File: src/rtl/fetch_sequencer.sv
// rtl/fetch_sequencer.sv - instruction fetch / next-pc control sequencer for the single-issue CPU
module fetch_sequencer #(
    parameter int RESET_HALT = 0
) (
    input  logic        clk,
    input  logic        rst,
    input  logic        halt,
    input  logic [31:0] pc,
    output logic        pc_we,
    output logic [2:0]  pc_control,
    output logic [25:0] jmp_addr,
    output logic [15:0] branch_offset,
    output logic [31:0] reg_addr,
    output logic        imem_req,
    output logic [31:0] imem_addr,
    input  logic        imem_ready,
    input  logic [31:0] imem_rdata,
    output logic [4:0]  rf_raddr1,
    output logic [4:0]  rf_raddr2,
    input  logic [31:0] rf_rdata1,
    input  logic [31:0] rf_rdata2,
    output logic        instr_valid,
    input  logic        instr_ready,
    output logic [31:0] instr,
    output logic [31:0] instr_pc,
    output logic [31:0] retire_count
);

    typedef enum logic [2:0] {
        IDLE,
        FETCH,
        OPERAND,
        ISSUE,
        SETTLE
    } state_t;

    localparam logic [2:0] CTL_SEQ    = 3'b000;
    localparam logic [2:0] CTL_JUMP   = 3'b001;
    localparam logic [2:0] CTL_REG    = 3'b010;
    localparam logic [2:0] CTL_BRANCH = 3'b011;

    localparam logic [5:0] OP_SPECIAL = 6'b000000;
    localparam logic [5:0] OP_J       = 6'b000010;
    localparam logic [5:0] OP_JAL     = 6'b000011;
    localparam logic [5:0] OP_BEQ     = 6'b000100;
    localparam logic [5:0] OP_BNE     = 6'b000101;
    localparam logic [5:0] FN_JR      = 6'b001000;
    localparam logic [5:0] FN_JALR    = 6'b001001;

    state_t      state;
    state_t      state_next;
    logic [31:0] ir;
    logic [31:0] instr_pc_q;
    logic [31:0] retire_q;
    logic        boot_hold;
    logic        handshake;
    logic [5:0]  opcode;
    logic [5:0]  funct;

    assign opcode        = ir[31:26];
    assign funct         = ir[5:0];
    assign instr_valid   = (state == ISSUE);
    assign handshake     = instr_valid && instr_ready;
    assign pc_we         = handshake;
    assign imem_req      = (state == FETCH);
    assign imem_addr     = pc;
    assign rf_raddr1     = ir[25:21];
    assign rf_raddr2     = ir[20:16];
    assign instr         = ir;
    assign instr_pc      = instr_pc_q;
    assign jmp_addr      = ir[25:0];
    assign branch_offset = ir[15:0];
    assign retire_count  = retire_q;

    // With RESET_HALT set, leaving IDLE after reset needs halt to be raised and then released.
    always_ff @(posedge clk or posedge rst) begin
        if (rst) begin
            state      <= IDLE;
            ir         <= 32'd0;
            instr_pc_q <= 32'd0;
            retire_q   <= 32'd0;
            boot_hold  <= (RESET_HALT != 0);
        end else begin
            state <= state_next;
            if (state == FETCH && imem_ready) begin
                ir         <= imem_rdata;
                instr_pc_q <= pc;
            end
            if (handshake) begin
                retire_q <= retire_q + 32'd1;
            end
            if (halt) begin
                boot_hold <= 1'b0;
            end
        end
    end

    // SETTLE gives the program counter one cycle after pc_we before the next fetch reads it.
    always_comb begin
        state_next = state;
        case (state)
            IDLE:    if (!halt && !boot_hold) state_next = FETCH;
            FETCH:   if (imem_ready) state_next = OPERAND;
            OPERAND: state_next = ISSUE;
            ISSUE:   if (handshake) state_next = halt ? IDLE : SETTLE;
            SETTLE:  state_next = halt ? IDLE : FETCH;
            default: state_next = IDLE;
        endcase
    end

    // Register data is valid throughout ISSUE because the read addresses come from ir.
    always_comb begin
        pc_control = CTL_SEQ;
        reg_addr   = 32'd0;
        if (state == ISSUE) begin
            case (opcode)
                OP_J, OP_JAL: pc_control = CTL_JUMP;
                OP_SPECIAL: begin
                    if (funct == FN_JR || funct == FN_JALR) begin
                        pc_control = CTL_REG;
                        reg_addr   = rf_rdata1;
                    end
                end
                OP_BEQ: if (rf_rdata1 == rf_rdata2) pc_control = CTL_BRANCH;
                OP_BNE: if (rf_rdata1 != rf_rdata2) pc_control = CTL_BRANCH;
                default: pc_control = CTL_SEQ;
            endcase
        end
    end

endmodule
File: config.mk
export PLATFORM = asap7
export DESIGN_NAME = fetch_sequencer
export DESIGN_NICKNAME = d
export VERILOG_FILES = /design/src/rtl/fetch_sequencer.sv
export SDC_FILE = /design/constraint.sdc
export NUM_CORES = 1
export LEC_CHECK = 0
export BUFFER_PORTS_ARGS = -buffer_cell BUFx4_ASAP7_75t_R
export CORE_MARGIN = 2
export CORE_UTILIZATION = 47
export CORNER = TC
export DETAILED_ROUTE_END_ITERATION = 16
export PLACE_DENSITY_LB_ADDON = 0.1
export SYNTH_ARGS = -nofsm -noshare
export SYNTH_HDL_FRONTEND = slang
export SYNTH_SLANG_ARGS = --single-unit
File: constraint.sdc
# times in ps, capacitances in fF
create_clock -name clk -period 610 [get_ports clk]
set_input_delay 183 -clock clk [delete_from_list [all_inputs] [get_ports clk]]
set_output_delay 183 -clock clk [all_outputs]
set_load 1 [all_outputs]
==> results of run 1 <==
[critical path: cells and delay by family]
kind | cells | cell delay [ps]
buf+inv | 2 | 42
compound gates | 1 | 23
simple gates | 3 | 103
xor+xnor | 2 | 67
[power groups by stage]
stage / Combinational (mW) / Clock (mW) / Sequential, mW
final: 0.579 / 0.101 / 0.326
after global routing: 0.609 / 0.108 / 0.330
after floorplan: 0.359 / 0 / 0.329
after global placement: 0.579 / 0 / 0.332
after detailed placement: 0.585 / 0 / 0.333
after CTS: 0.586 / 0.102 / 0.327
[metrics by stage]
stage                      util  power (mW)  worst slack [ps]  cells  instance area [µm²]
after floorplan               -       0.688              61.9    704                 86.2
after global placement    0.689       0.910              4.74   1044                  117
after detailed placement  0.689       0.917              2.97   1044                  117
after CTS                 0.698        1.01              2.78   1060                  119
after global routing      0.698        1.05              3.16   1060                  119
final                     0.698        1.01              7.54   1060                  119
[state kept, by name, indices dropped and copies added, names as in the netlist]
| name | count |
|---|---|
| instr | 32 |
| instr_pc | 32 |
| retire_count | 32 |
| state | 3 |
[cells by family (layout without fill, tap and decap cells)]
logic type / Yosys count / in the layout / share of synthesized area
buffers and inverters: 211 / 471 / 0.152
AO/OA/AOI/OAI: 136 / 136 / 0.159
flip-flops: 99 / 99 / 0.458
AND/OR/NAND/NOR: 95 / 95 / 0.107
XOR/XNOR: 63 / 63 / 0.124
other: 2 / 100 / 0.00107
[layer usage]
metal	up-vias	part of all wire	track usage
M3	603	0.42	0.185
M4	199	0.17	0.0819
M7	-	0	0
M2	3446	0.32	0.191
M5	0	0.093	0.0536
M6	0	0	0
M1	2426	-	-
[path summary, 6_finish.rpt]
check	cells past startpoint	slack (ps)	startpoint	endpoint
setup / recovery	8	8	rf_rdata1[13]	pc_control[1]
hold / removal	2	65	retire_count[31]	retire_count[31]
setup reg to reg	6	200	retire_count[0]	retire_count[31]
hold reg to reg	2	65	retire_count[31]	retire_count[31]
max in group asynchronous	3	335	rst	instr[0]
min in group asynchronous	2	148	rst	retire_count[18]
[cell type report]
| cell class | instances | area [µm²] |
|---|---|---|
| inverters | 102 | 4.49 |
| clock buffers | 11 | 1.06 |
| flip-flops and latches | 99 | 37.5 |
| fillers | 866 | 51.4 |
| repair buffers | 353 | 36.1 |
| multi-input cells | 294 | 31.9 |
| well taps | 96 | 2.80 |
| tie cells | 100 | 4.37 |
| clock inverters | 5 | 0.467 |
[cell usage in the layout (no fill, tap or decap), drive strengths merged]
cell type	count
BUF	364
INV	107
DFFASRHQN	99
TIEHI	99
AO21	66
OA21	66
XNOR2	63
AND2	34
OR3	15
OR4	8
AND4	8
AND3	7
OR2	7
NOR2	7
AND5	4
OR5	3
OAI21	3
NAND2	2
AO22	1
TIELO	1
==> flow_summary_export.csv, run 1 <==
group,metric,value,unit
clocking,cts_made_buffers,9,
pwr,sw_frac_of_total,0.325,
setup_path,slowest_delay,38,ps
routing,wirelength_m2,816,µm
synth,synth_top_area_frac,0.458,
die,ios,351,
cells_and_area,nNetsFinal,1092,
setup_path,worstPathMaxFanout,2,
setup_path,cp.required,427,ps
routing,route.m3.wl,1090,µm
routing,ant_nets,0,
die,initial_core_util,0.481,
routing,viasPerCell,6.30,
synth,synth-warning-count,1,
sta,fmax,1660,MHz
synth,synthFlopType,"DFFASRHQNx1",
pwr,peakVddDrop,2440,µV
grt,grt_pass1_vias,6322,
pwr,power.internal,680,µW
clocking,clock_sinks,99,
routing,m4WireLength,433,µm
synth,synth_cell_types,21,
routing,drc,0,
synth,synth_sequential_area_ratio,0.458,
setup_path,critPathSlowestCell,"XNOR2x2",
routing,vias,6674,
synth,synth-seq-cells,99,
die,die_w,17.2,µm
synth,synth_top_cell_by_area,"DFFASRHQNx1",
grt,grt_pass1_wl,3850,µm
die,rows,48,
synth,yosysMostFrequentCell,"BUFx2",
pwr,p_per_area,8480,nW/µm²
sta,setup_viol,0,
clocking,cts-htree-levels,3,
synth,synthCells,606,
job,max-cap-violations,0,
cells_and_area,syn_to_final_growth,45.0,%
status,status,"finished, final reports clean",
routing,drt_first_pass_iters,4,
clocking,clock_path_buffers,2,
synth,synth_commonest_cells,"109 x BUFx2, 102 x INVx1, 99 x DFFASRHQNx1",
synth,async_flop_share,1.00,
sta,final_max_slew_viol_count,0,
sta,rsz0062_at_grt,"false",
clocking,cts_setup_buffers,0,
setup_path,crit_path_end_kind,"output port",
die,die_h,17.2,µm
pwr,power.share.clock,0.101,
synth,synth_top_cells_by_area,"DFFASRHQNx1 46%, XNOR2x2 12%, BUFx2 9.7%",
die,dieArea,296,µm²
grt,grt.overflow.total,0,
routing,avgRoutedWirePerCell,2.43,µm
placement,dp_hpwl,2160,µm
die,coreArea,170,µm²
pwr,p_leak,98.4,nW
cells_and_area,drive_gt1_frac,0.559,
pwr,p_switching,327,µW
min_path,worst_hold_path_type,"flip-flop to flip-flop",
cells_and_area,antenna_cells,0,
sta,slew_headroom,0.478,
clocking,clk_latency,66,ps
grt,grt_start_max_net_pins,68,
setup_path,critPathKind,"primary input to output port",
pwr,power_frac_seq,0.324,
clocking,cts_tree,"built",
synth,syn_area_per_cell,0.135,µm²
sta,clock_skew,5.00,ps
routing,drt_iter0_drc,181,
synth,netlist_area,81.9,µm²
sta,timing_hold_violations_final,0,
sta,tightest_slew,167,ps
placement,port-buffer-count,349,
setup_path,arrival,419,ps
grt,grt.total_usage,0.103,
sta,hold-worst-slack,64.8,ps
clocking,path_clk_slew,30,ps
clocking,cts.repair.resized,0,
clocking,root_buffer,"BUFx4",
pwr,p_comb_frac,0.575,
sta,finalCriticalPeriod,602,ps
placement,place_congestion,0.577,
sta,setup_tns,0,ps
clocking,holdBufCountCts,0,
sta,fin_crit_sh,0.988,
setup_path,cp-start-kind,"primary input",
routing,drt-total-wl,2580,µm
setup_path,crit_chain,"BUFx4, XNOR2x2, AND4x1, AND5x1, AND4x1, XNOR2x2, AO21x1, BUFx4f",
Power figures use the tool's default switching activity.
==> run 2, diff against run 1 <==
ABC_AREA = 1   (was default)
CORE_UTILIZATION = 48   (was 47)
==> flow_summary_export.csv, run 2 <==
group,metric,value,unit
synth,synthCells,698,
pwr,p_switching,333,µW
routing,drt-total-wl,2640,µm
sta,fmax,1770,MHz
setup_path,crit_start,"rf_rdata1[25]",
sta,timing_hold_violations_final,0,
pwr,power_frac_seq,0.320,
sta,final_max_slew_viol_count,0,
clocking,clock_sinks,99,
cells_and_area,nNetsFinal,1181,
die,initial_core_util,0.498,
pwr,power.share.clock,0.122,
sta,tightest_slew,185,ps
die,coreArea,179,µm²
synth,synth_top_cells_by_area,"DFFASRHQNx1 42%, AND3x1 11%, BUFx2 9.2%",
routing,avgRoutedWirePerCell,2.29,µm
pwr,p_comb_frac,0.559,
placement,port-buffer-count,349,
min_path,hold_end,"retire_count[12]",
synth,synth-warning-count,1,
synth,syn_area_per_cell,0.128,µm²
cells_and_area,drive_gt1_frac,0.427,
status,status,"finished, final reports clean",
clocking,path_clk_slew,32,ps
setup_path,crit_top_cell,"NAND2x1",
routing,drc,0,
clocking,cts.repair.resized,0,
sta,clock_skew,5.87,ps
cells_and_area,syn_to_final_growth,41.4,%
die,rows,49,
die,die_h,17.6,µm
synth,synth-seq-cells,99,
clocking,cts_made_buffers,9,
clocking,clk_latency,68,ps
placement,dp_hpwl,2190,µm
sta,finalCriticalPeriod,564,ps
cells_and_area,layout_common_cells,"358 x BUFx4, 112 x AND3x1, 111 x INVx1",
die,dieArea,311,µm²
sta,fin_crit_sh,0.924,
synth,async_flop_share,1.00,
synth,synth_top_cell_by_area,"DFFASRHQNx1",
routing,drt_iter0_drc,149,
sta,slew_headroom,0.421,
pwr,peakVddDrop,2510,µV
setup_path,arrival,381,ps
synth,synthFlopType,"DFFASRHQNx1",
min_path,worst_hold_path_type,"flip-flop to flip-flop",
clocking,clock_path_buffers,2,
die,ios,351,
clocking,holdBufCountCts,0,
clocking,cts_tree,"built",
cells_and_area,layout.cells.most_common,"BUFx4",
setup_path,r2r-start,"state[2]",
setup_path,worstPathMaxFanout,2,
setup_path,critPathKind,"primary input to output port",
clocking,root_buffer,"BUFx4",
pwr,power.internal,611,µW
grt,grt_start_max_net_pins,68,
grt,grt_pass1_wl,3810,µm
cells_and_area,antenna_cells,0,
cells_and_area,n_fill_cell,1042,
setup_path,cp-start-kind,"primary input",
routing,drt_first_pass_iters,4,
job,max-cap-violations,0,
sta,rsz0062_at_grt,"false",
die,die_w,17.6,µm
synth,synth_sequential_area_ratio,0.421,
placement,place_congestion,0.583,
routing,ant_nets,0,
setup_path,critPathSlowestCell,"XNOR2x2",
setup_path,crit_path_end_kind,"output port",
setup_path,r2r_slack,268,ps
setup_path,reg2reg_depth,5,
sta,setup_viol,0,
setup_path,cp.required,427,ps
synth,netlist_area,89.2,µm²
setup_path,crit_chain,"BUFx4, XNOR2x2, NAND2x1, NOR2x1, NAND2x1, INVx1, NAND2x1, OAI21x1, NAND2x1, AOI21x1, BUFx4",
cells_and_area,multi_input_area,38.3,µm²
clocking,cts-htree-levels,3,
min_path,hold_depth,1,
pwr,p_leak,107,nW
min_path,hold_path.startpoint,"retire_count[12]",
setup_path,r2r_end,"instr[26]",
synth,synth_top_area_frac,0.421,
grt,grt.total_usage,0.0992,
routing,viasPerCell,6.32,
synth,synth_cell_types,30,
setup_path,slowest_delay,35,ps
grt,grt.overflow.total,0,
sta,setup_tns,0,ps
routing,vias,7277,
pwr,sw_frac_of_total,0.353,
pwr,p_per_area,7480,nW/µm²
synth,synth_commonest_cells,"112 x AND3x1, 112 x BUFx2, 112 x INVx1",
clocking,cts_setup_buffers,0,
sta,hold-worst-slack,60.1,ps
cells_and_area,ff_latch_area,37.5,µm²
grt,grt_pass1_vias,6643,
-- run 2: how the worst max path moves through the flow --
stage	to	slack, ps	cells after the start
4_1_cts	pc_control[1]	46	11
3_3_place_gp	pc_control[1]	47	11
6_report	pc_control[1]	46	11
2_1_floorplan	pc_control[0]	104	9
3_5_place_dp	pc_control[1]	47	11
5_1_grt	pc_control[0]	35	11
-- run 2: routing by layer --
layer / global-route usage / vias to the layer above / wire length (µm)
M4: 0.0808 / 170 / 467
M3: 0.163 / 618 / 1050
M2: 0.204 / 3788 / 901
M7: 0 / - / 0
M5: 0.0492 / 0 / 215
M1: - / 2701 / -
M6: 0 / 0 / 0
-- run 2: worst max-delay path: cells and delay by family --
family / cells / cell delay (ps)
simple gates: 5 / 79
buf+inv: 3 / 60
xor+xnor: 1 / 35
compound gates: 2 / 23
-- run 2: final cells by class --
type,instances,area share
well taps,98,0.0226
clock inverters,4,0.00300
repair buffers,354,0.287
multi-input cells,370,0.303
tie cells,100,0.0347
flip-flops and latches,99,0.297
clock buffers,12,0.0117
inverters,114,0.0400
-- run 2: logic make-up after synthesis --
family / count (synthesis) / share of synthesized area
compound gates: 83 / 0.0866
xor+xnor: 57 / 0.103
buf+inv: 227 / 0.149
flops: 99 / 0.421
other cells: 2 / 0.000980
simple gates: 230 / 0.240
-- run 2: power by group through the flow --
stage | Clock (mW) | Combinational, mW | Sequential (mW)
after floorplan | 0 | 0.318 | 0.304
after global routing | 0.121 | 0.555 | 0.305
final | 0.115 | 0.528 | 0.302
after CTS | 0.116 | 0.533 | 0.302
after global placement | 0 | 0.530 | 0.306
after detailed placement | 0 | 0.531 | 0.308
-- run 2: per-stage QoR --
| step | util | std cells | instance area, µm² | setup slack (ps) | power [mW] |
|---|---|---|---|---|---|
| after floorplan | - | 796 | 93.5 | 104 | 0.622 |
| after detailed placement | 0.693 | 1135 | 124 | 46.8 | 0.839 |
| final | 0.704 | 1151 | 126 | 46.2 | 0.944 |
| after global routing | 0.704 | 1151 | 126 | 35.5 | 0.981 |
| after global placement | 0.693 | 1135 | 124 | 46.8 | 0.836 |
| after CTS | 0.704 | 1151 | 126 | 46.0 | 0.951 |
==> run 3, diff against run 2 <==
GPL_TIMING_DRIVEN = 0   (was default)
==> flow_summary_export.csv, run 3 (synthesis results as in run 2) <==
group,metric,value,unit
sta,clock_skew,5.86,ps
setup_path,crit_chain,"BUFx4, XNOR2x2, NAND2x1, NOR2x1, NAND2x1, INVx1, NAND2x1, OAI21x1, NAND2x1, AOI21x1, BUFx4",
sta,setup_viol,0,
routing,ant_nets,0,
cells_and_area,drive_gt1_frac,0.482,
setup_path,slowest_delay,35,ps
clocking,clk_latency,68,ps
placement,place_congestion,0.590,
clocking,clock_sinks,99,
sta,finalWorstSetupSlack,42.0,ps
setup_path,path_buf_inv,3,
pwr,p_leak,116,nW
clocking,path_clk_slew,33,ps
placement,port-buffer-count,349,
setup_path,crit_top_cell,"NAND2x1",
die,die_h,17.6,µm
die,coreArea,179,µm²
sta,fmax,1760,MHz
sta,rsz0062_at_grt,"false",
setup_path,arrival,385,ps
placement,dp.cells,1245,
grt,grt.total_usage,0.105,
setup_path,cp.required,427,ps
pwr,peakVddDrop,2370,µV
setup_path,critPathKind,"primary input to output port",
cells_and_area,syn_to_final_growth,51.3,%
routing,viasPerCell,6.15,
clocking,cts.repair.resized,0,
die,rows,49,
setup_path,r2r_slack,313,ps
cells_and_area,layout_common_cells,"358 x BUFx4, 112 x AND3x1, 112 x BUFx2",
clocking,clock_path_buffers,2,
sta,final_max_slew_viol_count,0,
setup_path,path_depth,11,
die,ios,351,
routing,vias,7753,
setup_path,crit_path_end_kind,"output port",
job,max-cap-violations,0,
clocking,holdBufCountCts,0,
min_path,worst_hold_path_type,"flip-flop to flip-flop",
pwr,p_per_area,7430,nW/µm²
status,status,"finished, final reports clean",
routing,avgRoutedWirePerCell,2.18,µm
routing,drc,0,
setup_path,r2r-start,"state[2]",
routing,drt-total-wl,2750,µm
grt,grt.overflow.total,0,
cells_and_area,n_fill_cell,992,
clocking,cts_made_buffers,9,
clocking,cts_setup_buffers,0,
setup_path,cpLargestDelayFamily,"simple AND/OR/NAND/NOR gates",
setup_path,worstPathMaxFanout,2,
grt,grt_pass1_wl,4070,µm
routing,drt_iter0_drc,141,
cells_and_area,utilization,0.753,
setup_path,reg2reg_depth,8,
sta,timing_hold_violations_final,0,
grt,grt_start_max_net_pins,46,
grt,grt_pass1_vias,7267,
sta,tightest_slew,88.3,ps
placement,dp_hpwl,2380,µm
cells_and_area,antenna_cells,0,
sta,slew_headroom,0.724,
clocking,cts-htree-levels,3,
sta,finalCriticalPeriod,568,ps
routing,drt_first_pass_iters,3,
setup_path,r2r_end,"retire_count[31]",
die,initial_core_util,0.498,
sta,setup_tns,0,ps
cells_and_area,layout.cells.most_common,"BUFx4",
setup_path,critPathCapture,"pc_control[0]",
setup_path,crit_start,"rf_rdata1[25]",
die,dieArea,311,µm²
setup_path,critPathSlowestCell,"XNOR2x2",
cells_and_area,finalNonFillerCells,1261,
sta,fin_crit_sh,0.931,
cells_and_area,nNetsFinal,1291,
clocking,cts_tree,"built",
clocking,root_buffer,"BUFx4",
die,die_w,17.6,µm
setup_path,cp-start-kind,"primary input",
placement,pre_cts_ws,42.8,ps
## run 3: cell count changes in the layout (fill, tap and decap cells not counted)
cell | previous run | this run
INVx5 | 0 | 2
BUFx16f | 0 | 1
CKINVDCx5p33 | 0 | 2
BUFx8 | 2 | 0
BUFx10 | 1 | 0
CKINVDCx6p67 | 0 | 1
BUFx3 | 2 | 0
INVx6 | 2 | 0
BUFx24 | 0 | 1
BUFx2 | 0 | 112
BUFx6f | 3 | 1
## run 3: final cells by class
type / instances / area (µm²) / share of cell area
tie cells: 100 / 4.37 / 0.0324
well taps: 98 / 2.86 / 0.0212
repair buffers: 351 / 36.4 / 0.269
inverters: 114 / 5.04 / 0.0374
clock inverters: 7 / 1.34 / 0.00993
clock buffers: 9 / 0.919 / 0.00680
multi-input cells: 370 / 38.3 / 0.284
flip-flops and latches: 99 / 37.5 / 0.278
plain buffers: 113 / 8.31 / 0.0615
## run 3: routing by layer
layer / wire length [µm] / track usage / up-vias / share of wire
M7: 0 / 0 / - / 0
M3: 1140 / 0.187 / 631 / 0.42
M1: - / - / 2919 / -
M6: 0 / 0 / 0 / 0
M5: 203 / 0.0461 / 0 / 0.074
M2: 914 / 0.209 / 4023 / 0.33
M4: 486 / 0.0781 / 180 / 0.18
## run 3: where the power goes
group          switching (mW)  internal (mW)
logic                   0.253          0.341
registers              0.0318          0.270
clock network          0.0727         0.0343
## run 3: worst min-delay path by stage
| stage | from | to | slack [ps] | cells after the start |
|---|---|---|---|---|
| floorplan | retire_count[12] | retire_count[12] | 59 | 1 |
| global placement | retire_count[12] | retire_count[12] | 62 | 1 |
| detailed placement | retire_count[12] | retire_count[12] | 64 | 1 |
| CTS | retire_count[12] | retire_count[12] | 62 | 1 |
| global route | retire_count[12] | retire_count[12] | 65 | 1 |
| finish | retire_count[12] | retire_count[12] | 62 | 1 |
## run 3: per-stage QoR
stage	hold slack, ps	power, mW	area (µm²)
after global placement	61.7	0.901	132
final	62.3	1.00	135
after detailed placement	63.8	0.906	133
after global routing	64.5	1.04	135
after floorplan	59.3	0.622	93.5
after CTS	62.2	1.01	135
